## src/rtl/mine_place_ctrl_if.sv

```systemverilog
// mine_place_ctrl_if
//   Connection between the placement sequencer and the mine-placement RNG.
//
//   Handshake: the sequencer drives rng_mult, rng_incr and rng_n_mines, holds
//   them stable, and then raises rng_start for exactly one clock. The RNG works
//   for any number of cycles and raises rng_place_done. rng_mines is only
//   meaningful in a cycle where rng_place_done is 1. The sequencer accepts
//   rng_place_done only while it is waiting for a result. If no result arrives
//   it abandons the attempt, so the RNG never sees back-pressure.
//
//   Signals
//     rng_start       ctrl -> rng  one-cycle start pulse
//     rng_mult        ctrl -> rng  LCG multiplier 'a'
//     rng_incr        ctrl -> rng  LCG increment 'c' (always odd)
//     rng_n_mines     ctrl -> rng  number of mines to place
//     rng_place_done  rng -> ctrl  result available this cycle
//     rng_mines       rng -> ctrl  25-cell mine map
interface mine_place_ctrl_if;
   logic        rng_start;
   logic [2:0]  rng_mult;
   logic [2:0]  rng_incr;
   logic [2:0]  rng_n_mines;
   logic        rng_place_done;
   logic [24:0] rng_mines;

   modport master (
      output rng_start,
      output rng_mult,
      output rng_incr,
      output rng_n_mines,
      input  rng_place_done,
      input  rng_mines
   );

   modport slave (
      input  rng_start,
      input  rng_mult,
      input  rng_incr,
      input  rng_n_mines,
      output rng_place_done,
      output rng_mines
   );
endinterface

```

## src/rtl/mine_place_ctrl.sv

```systemverilog
// mine_place_ctrl
//   Sequencer that runs the mine-placement RNG for a new game. It configures
//   the LCG and pulses start, then waits for place-done under a timeout. It
//   checks that the returned map holds exactly the requested number of mines.
//   On success it publishes the map. On failure it retries with new LCG
//   parameters until the retry limit is reached.
//
//   Parameters
//     TIMEOUT    last timer value allowed in WAIT (WAIT lasts TIMEOUT+1 cycles)
//     MAX_RETRY  retries allowed after the first attempt
//
//   Ports
//     clka         system clock, rising edge
//     restart      asynchronous active-high reset
//     new_game     start a placement; honoured only in IDLE, DONE and FAIL
//     difficulty   mine count select: 0->2, 1->3, 2->5, 3->7
//     seed         base LCG multiplier for the first attempt
//     rng          RNG connection (master side)
//     board        last accepted mine map
//     mine_count   mines in board
//     board_valid  board accepted and stable (DONE)
//     busy         placement in progress (CONFIG..CHECK)
//     error        every attempt failed (FAIL)
//     retries      retries consumed by the current or last request
//     state_dbg    current FSM state encoding, for observation only
module mine_place_ctrl #(
   parameter int TIMEOUT   = 31,
   parameter int MAX_RETRY = 7
) (
   input  logic              clka,
   input  logic              restart,
   input  logic              new_game,
   input  logic [1:0]        difficulty,
   input  logic [2:0]        seed,
   mine_place_ctrl_if.master rng,
   output logic [24:0]       board,
   output logic [2:0]        mine_count,
   output logic              board_valid,
   output logic              busy,
   output logic              error,
   output logic [2:0]        retries,
   output logic [2:0]        state_dbg
);

   localparam logic [4:0] TIMEOUT_V   = TIMEOUT[4:0];
   localparam logic [2:0] MAX_RETRY_V = MAX_RETRY[2:0];

   typedef enum logic [2:0] {
      S_IDLE   = 3'd0,
      S_CONFIG = 3'd1,
      S_START  = 3'd2,
      S_WAIT   = 3'd3,
      S_CHECK  = 3'd4,
      S_DONE   = 3'd5,
      S_FAIL   = 3'd6
   } state_t;

   state_t      state;
   state_t      state_nxt;

   logic [4:0]  timer;
   logic [24:0] staging;
   logic        timed_out;

   // Single-cycle control strobes from the next-state logic to the datapath.
   logic        do_accept;
   logic        do_retry;
   logic        do_commit;
   logic        do_capture;
   logic        do_timeout;
   logic        tmr_clr;
   logic        tmr_inc;

   logic [4:0]  staging_pop;
   logic        count_ok;
   logic [2:0]  retries_nxt;

   function automatic logic [4:0] popcount25(input logic [24:0] v);
      logic [4:0] c;
      c = 5'd0;
      for (int i = 0; i < 25; i++) begin
         c = c + {4'd0, v[i]};
      end
      return c;
   endfunction

   function automatic logic [2:0] mines_for(input logic [1:0] d);
      logic [2:0] m;
      case (d)
         2'd0:    m = 3'd2;
         2'd1:    m = 3'd3;
         2'd2:    m = 3'd5;
         default: m = 3'd7;
      endcase
      return m;
   endfunction

   assign staging_pop = popcount25(staging);
   // A timed-out attempt never counts, whatever the staging register holds.
   assign count_ok    = !timed_out && (staging_pop == {2'b00, rng.rng_n_mines});
   assign retries_nxt = retries + 3'd1;
   assign state_dbg   = state;

   // State register.
   always_ff @(posedge clka or posedge restart) begin
      if (restart) begin
         state <= S_IDLE;
      end else begin
         state <= state_nxt;
      end
   end

   // Next state, control strobes and state-decoded outputs.
   always_comb begin
      state_nxt     = state;
      do_accept     = 1'b0;
      do_retry      = 1'b0;
      do_commit     = 1'b0;
      do_capture    = 1'b0;
      do_timeout    = 1'b0;
      tmr_clr       = 1'b0;
      tmr_inc       = 1'b0;
      rng.rng_start = 1'b0;
      busy          = 1'b0;
      board_valid   = 1'b0;
      error         = 1'b0;

      case (state)
         S_IDLE, S_DONE, S_FAIL: begin
            board_valid = (state == S_DONE);
            error       = (state == S_FAIL);
            if (new_game) begin
               do_accept = 1'b1;
               state_nxt = S_CONFIG;
            end
         end
         S_CONFIG: begin
            busy      = 1'b1;
            state_nxt = S_START;
         end
         S_START: begin
            busy          = 1'b1;
            rng.rng_start = 1'b1;
            tmr_clr       = 1'b1;
            state_nxt     = S_WAIT;
         end
         S_WAIT: begin
            busy = 1'b1;
            // A result arriving on the last timer cycle still counts.
            if (rng.rng_place_done) begin
               do_capture = 1'b1;
               state_nxt  = S_CHECK;
            end else if (timer == TIMEOUT_V) begin
               do_timeout = 1'b1;
               state_nxt  = S_CHECK;
            end else begin
               tmr_inc = 1'b1;
            end
         end
         S_CHECK: begin
            busy = 1'b1;
            if (count_ok) begin
               do_commit = 1'b1;
               state_nxt = S_DONE;
            end else if (retries < MAX_RETRY_V) begin
               do_retry  = 1'b1;
               state_nxt = S_CONFIG;
            end else begin
               state_nxt = S_FAIL;
            end
         end
         default: begin
            state_nxt = S_IDLE;
         end
      endcase
   end

   // Datapath. The LCG parameters are loaded on the edge that enters CONFIG.
   // That keeps them stable from CONFIG through CHECK of each attempt.
   // 2*r+1 modulo 8 is simply {r[1:0], 1}.
   always_ff @(posedge clka or posedge restart) begin
      if (restart) begin
         rng.rng_mult    <= 3'd0;
         rng.rng_incr    <= 3'd0;
         rng.rng_n_mines <= 3'd0;
         retries         <= 3'd0;
         timer           <= 5'd0;
         staging         <= 25'd0;
         timed_out       <= 1'b0;
         board           <= 25'd0;
         mine_count      <= 3'd0;
      end else begin
         if (do_accept) begin
            rng.rng_n_mines <= mines_for(difficulty);
            retries         <= 3'd0;
            rng.rng_mult    <= seed;
            rng.rng_incr    <= 3'd1;
         end
         if (do_retry) begin
            retries      <= retries_nxt;
            rng.rng_mult <= seed + retries_nxt;
            rng.rng_incr <= {retries_nxt[1:0], 1'b1};
         end
         if (tmr_clr) begin
            timer <= 5'd0;
         end else if (tmr_inc) begin
            timer <= timer + 5'd1;
         end
         if (do_capture) begin
            staging   <= rng.rng_mines;
            timed_out <= 1'b0;
         end
         if (do_timeout) begin
            timed_out <= 1'b1;
         end
         if (do_commit) begin
            board      <= staging;
            mine_count <= rng.rng_n_mines;
         end
      end
   end

endmodule

```

## src/flat_wrapper.sv

```systemverilog
// flat-port wrapper written by rule: the top's interface ports become plain ports
module mine_place_ctrl_flat 
#(
   parameter int TIMEOUT   = 31,
   parameter int MAX_RETRY = 7
)
  (clka, restart, new_game, difficulty, seed, board, mine_count, board_valid, busy, error, retries, state_dbg, rng_rng_start, rng_rng_mult, rng_rng_incr, rng_rng_n_mines, rng_rng_place_done, rng_rng_mines);
  mine_place_ctrl_if rng_i ();
  input  logic clka;
  input  logic restart;
  input  logic new_game;
  input  logic [1:0] difficulty;
  input  logic [2:0] seed;
  output logic [24:0] board;
  output logic [2:0] mine_count;
  output logic board_valid;
  output logic busy;
  output logic error;
  output logic [2:0] retries;
  output logic [2:0] state_dbg;
  output wire logic [$bits(rng_i.rng_start)-1:0] rng_rng_start;
  output wire logic [$bits(rng_i.rng_mult)-1:0] rng_rng_mult;
  output wire logic [$bits(rng_i.rng_incr)-1:0] rng_rng_incr;
  output wire logic [$bits(rng_i.rng_n_mines)-1:0] rng_rng_n_mines;
  input wire logic [$bits(rng_i.rng_place_done)-1:0] rng_rng_place_done;
  input wire logic [$bits(rng_i.rng_mines)-1:0] rng_rng_mines;
  assign rng_rng_start = rng_i.rng_start;
  assign rng_rng_mult = rng_i.rng_mult;
  assign rng_rng_incr = rng_i.rng_incr;
  assign rng_rng_n_mines = rng_i.rng_n_mines;
  assign rng_i.rng_place_done = rng_rng_place_done;
  assign rng_i.rng_mines = rng_rng_mines;
  mine_place_ctrl #(.TIMEOUT(TIMEOUT), .MAX_RETRY(MAX_RETRY)) u_core (.clka(clka), .restart(restart), .new_game(new_game), .difficulty(difficulty), .seed(seed), .rng(rng_i), .board(board), .mine_count(mine_count), .board_valid(board_valid), .busy(busy), .error(error), .retries(retries), .state_dbg(state_dbg));
endmodule
```

## config.mk

```make
export PLATFORM = ihp-sg13g2
export DESIGN_NAME = mine_place_ctrl_flat
export DESIGN_NICKNAME = d
export VERILOG_FILES = /design/src/rtl/mine_place_ctrl_if.sv /design/src/rtl/mine_place_ctrl.sv /design/src/flat_wrapper.sv
export SDC_FILE = /design/constraint.sdc
export NUM_CORES = 1
export LEC_CHECK = 0
export ABC_AREA = 1
export BUFFER_PORTS_ARGS = -buffer_cell sg13g2_buf_1
export CORE_UTILIZATION = 56
export DETAILED_ROUTE_END_ITERATION = 7
export GPL_TIMING_DRIVEN = 0
export MAX_ROUTING_LAYER = Metal4
export PLACE_DENSITY = 0.85
export RECOVER_POWER = 50
export SETUP_SLACK_MARGIN = 0.5
export SKIP_CTS_REPAIR_TIMING = 1
export SYNTH_ARGS = -nofsm -noshare
export SYNTH_HDL_FRONTEND = slang
export SYNTH_SLANG_ARGS = --single-unit
```

## constraint.sdc

```tcl
create_clock -name clka -period 2.9 [get_ports clka]
set_input_delay 0.145 -clock clka [delete_from_list [all_inputs] [get_ports clka]]
set_output_delay 0.145 -clock clka [all_outputs]
set_load 0.02 [all_outputs]
```

==> impl_metrics.tcl <==
set metrics [dict create \
    final_period_minus_worst_setup_slack_ns 2.99 \
    antenna_viol_nets_final 0 \
    die_footprint_sq_um 21700 \
    run_status "complete, but fails checks" \
    critPathKind "reg -> reg" \
    fin_skew_ns 0.00850 \
    ios 81 \
    cts_inserted_buffers 17 \
    report.final.hold_viol_count 0 \
    groute.usage.overall_pct 13.0 \
    ctsRootBufferMaster "buf_4" \
    cap_violations 0 \
    fin_worst_hold_slack_ns 0.0334 \
    timing.hold.worst.class "in -> reg" \
    path_clk_slew_ns 0.03 \
    dp.final_hpwl_um 11400 \
    metal3_usage_pct 13.3 \
    synth.top_cell.area_share_pct 50.0 \
    max_freq_ghz 0.334 \
    fp.dieW_um 147 \
    timing.final.ws_setup_ns -0.0902 \
    antenna_cells 0 \
    synth.cell_area_sq_um 7060 \
    post_synth_num_cell_types 27 \
    tapcell.inserted 0 \
    cts_tree "built" \
    worst_ep_required_time_ns 3.09 \
    critPathMaxFanout 8 \
    port_buffers 80 \
    share_of_cells_above_drive_strength_1_pct 11.4 \
    grt_antenna_before_repair 0 \
    finalSetupViolCount 25 \
    number_of_storage_elements_in_the_synthesis_netlist 72 \
    h-tree-depth 4 \
    areaGrowthSynthToFinish_pct 29.3 \
    rows 29 \
    sequential_cell_area_sq_um 3530 \
    avgSynthCellArea_sq_um 14.5 \
    worst_slew_pin_slew_ns 0.349 \
    nNetsFinal 695 \
    synth.top_cells.by_count "111 x nand2_1, 72 x dfrbpq_1, 66 x o21ai_1" \
    first_global_vias 3553 \
    syn_inst 488 \
    dominantRegCellSynth "dfrbpq_1" \
    yosysSeqAreaShare_pct 50.0 \
    drc_errors 0 \
    routed_via_density 6.13 \
    post-synth-top-count-cell "nand2_1" \
    netlist_top_cells_area "dfrbpq_1 50%, nand2_1 11%, o21ai_1 8.5%" \
    global_route.usage.metal2_pct 25.5 \
    clock_path_buffers 2 \
    synth-warning-count 1 \
    initialDrtViolationCount 369 \
    firstDrtPassIters 5 \
    max_fanout_violation_count 1 \
    die_y_um 147 \
    grt_setup_unrepaired "true" \
    gr-usage-metal4_pct 0.234 \
    fillerInstances 515 \
    starting_density_of_the_core_pct 57.6 \
    worst-endpoint-arrival_ns 3.18 \
    slew-limit-headroom_pct 86.1 \
    fp.coreArea_sq_um 12300 \
    gr-total-overflow 0 \
    final_number_of_max_transition_violations 0 \
    wirelength_um 16900 \
    synthDominantAreaCellType "dfrbpq_1" \
    period_share_pct 103 \
    place.gp.congestion 0.618 \
    clock-sinks 72 \
    violations_in_the_final_reports "max-fanout violations, negative setup slack" \
    syn-num-nets 522 \
    grt_start_max_net_pins 17 \
    detail_route.wl_per_cell_um 25.4 \
    worst_setup_path_end_kind "register" \
    dr_total_vias 4086 \
    global_route.peak_usage_layer "Metal2" \
    worst_skew_pair.late_latency_ns 0.34 \
    global_route_wire_length_before_repair_um 22700 \
    multi_input_area_sq_um 3080 \
    critical_path.startpoint_type "register" \
]
[worst paths after layout]
kind | startpoint | slack (ns) | cells past startpoint | to
max in group asynchronous | restart | 1.82 | 7 | u_core.board[22]
hold / removal | difficulty[1] | 0.03 | 3 | u_core.rng.rng_n_mines[2]
setup reg to reg | u_core.staging[1] | -0.09 | 27 | u_core.mine_count[2]
min in group asynchronous | restart | 0.31 | 4 | u_core.timer[3]
setup / recovery | u_core.staging[1] | -0.09 | 27 | u_core.mine_count[2]
hold reg to reg | u_core.rng.rng_incr[0] | 0.28 | 1 | u_core.rng.rng_incr[0]
[flip-flops by register name, indices dropped and copies added (netlist names)]
register,cells
u_core.rng.rng_n_mines,3
u_core.retries,3
u_core.staging,25
u_core.state_dbg,3
u_core.rng.rng_mult,3
u_core.board,25
u_core.timed_out,1
u_core.rng.rng_incr,1
u_core.mine_count,3
u_core.timer,5
[kinds of logic after synthesis]
family          Yosys count  share of synthesized area [%]
simple gates            228                           26.8
compound gates           88                           11.6
buf+inv                  78                           7.04
flops                    72                           50.0
xor+xnor                 20                           4.11
mux                       2                          0.514
[critical path, stage by stage (launching register included)]
cell and delay (ns):
dfrbpq_2 0.21, inv_4 0.03, nand2_2 0.04, nand3_1 0.15
nand2_1 0.08, nand2_2 0.07, buf_1 0.10, a21oi_1 0.13
a21oi_2 0.06, xnor2_1 0.17, xnor2_1 0.18, nand2_1 0.16
nand3_1 0.09, nand2_1 0.09, nand2_1 0.07, nand3_1 0.12
and2_2 0.13, xnor2_1 0.11, nand2b_2 0.14, nand2_2 0.05
nand2_2 0.05, nand2_2 0.04, nand3_1 0.09, buf_2 0.11
buf_8 0.10, buf_16 0.08, buf_16 0.07, o21ai_1 0.12
[cell usage in the layout, fill, tap and decap left out]
cell type and instances:
a21o_1 1, buf_2 2, nand3_1 37, nor2b_2 1, buf_4 3, inv_1 69
nand4_1 3, inv_4 3, dfrbpq_1 69, nor2_1 21, dfrbpq_2 3, and2_1 2
dlygate4sd3_1 26, mux2_1 2, and2_2 1, and3_1 2, nand2_1 105, nand2b_1 8
buf_1 128, xnor2_1 18, nor3_1 8, buf_8 22, o21ai_1 66, a21oi_1 17
a21oi_2 4, nor2_2 5, nand2b_2 1, buf_16 4, nand3b_1 1, nand2_2 27
nor2b_1 6, xor2_1 2
[layer usage]
metal	up-vias	routed length, um	share of wire (%)
Metal5	-	0	0
Metal4	0	1530	9.0
Metal3	257	6420	38
Metal2	1858	8990	53
Metal1	1971	-	-
[final cells by class]
type,instances,area share (%)
clock buffer,17,4.29
buffer,14,2.30
clock inverter,8,0.477
timing repair buffer,154,16.6
multi-input combinational,338,33.7
inverter,64,3.99
sequential,72,38.7
[per-stage QoR]
| step | instances | TNS, ns | area, sq um | utilization (%) | worst slack (ns) |
|---|---|---|---|---|---|
| 6_report | 667 | -1.55 | 9130 | 74.5 | -0.0902 |
| 5_1_grt | 667 | -9.30 | 9130 | 74.5 | -0.333 |
| 4_1_cts | 617 | -3.67 | 8250 | 67.3 | -0.187 |
| 3_5_place_dp | 592 | -2.85 | 7810 | 63.7 | -0.146 |
| 3_3_place_gp | 568 | 0 | 7640 | 62.3 | 0.348 |
| 2_1_floorplan | 488 | 0 | 7060 | - | 0.576 |
Power is not shown: default switching activity piles up to over one toggle a cycle in this logic, so the estimate is an artifact.
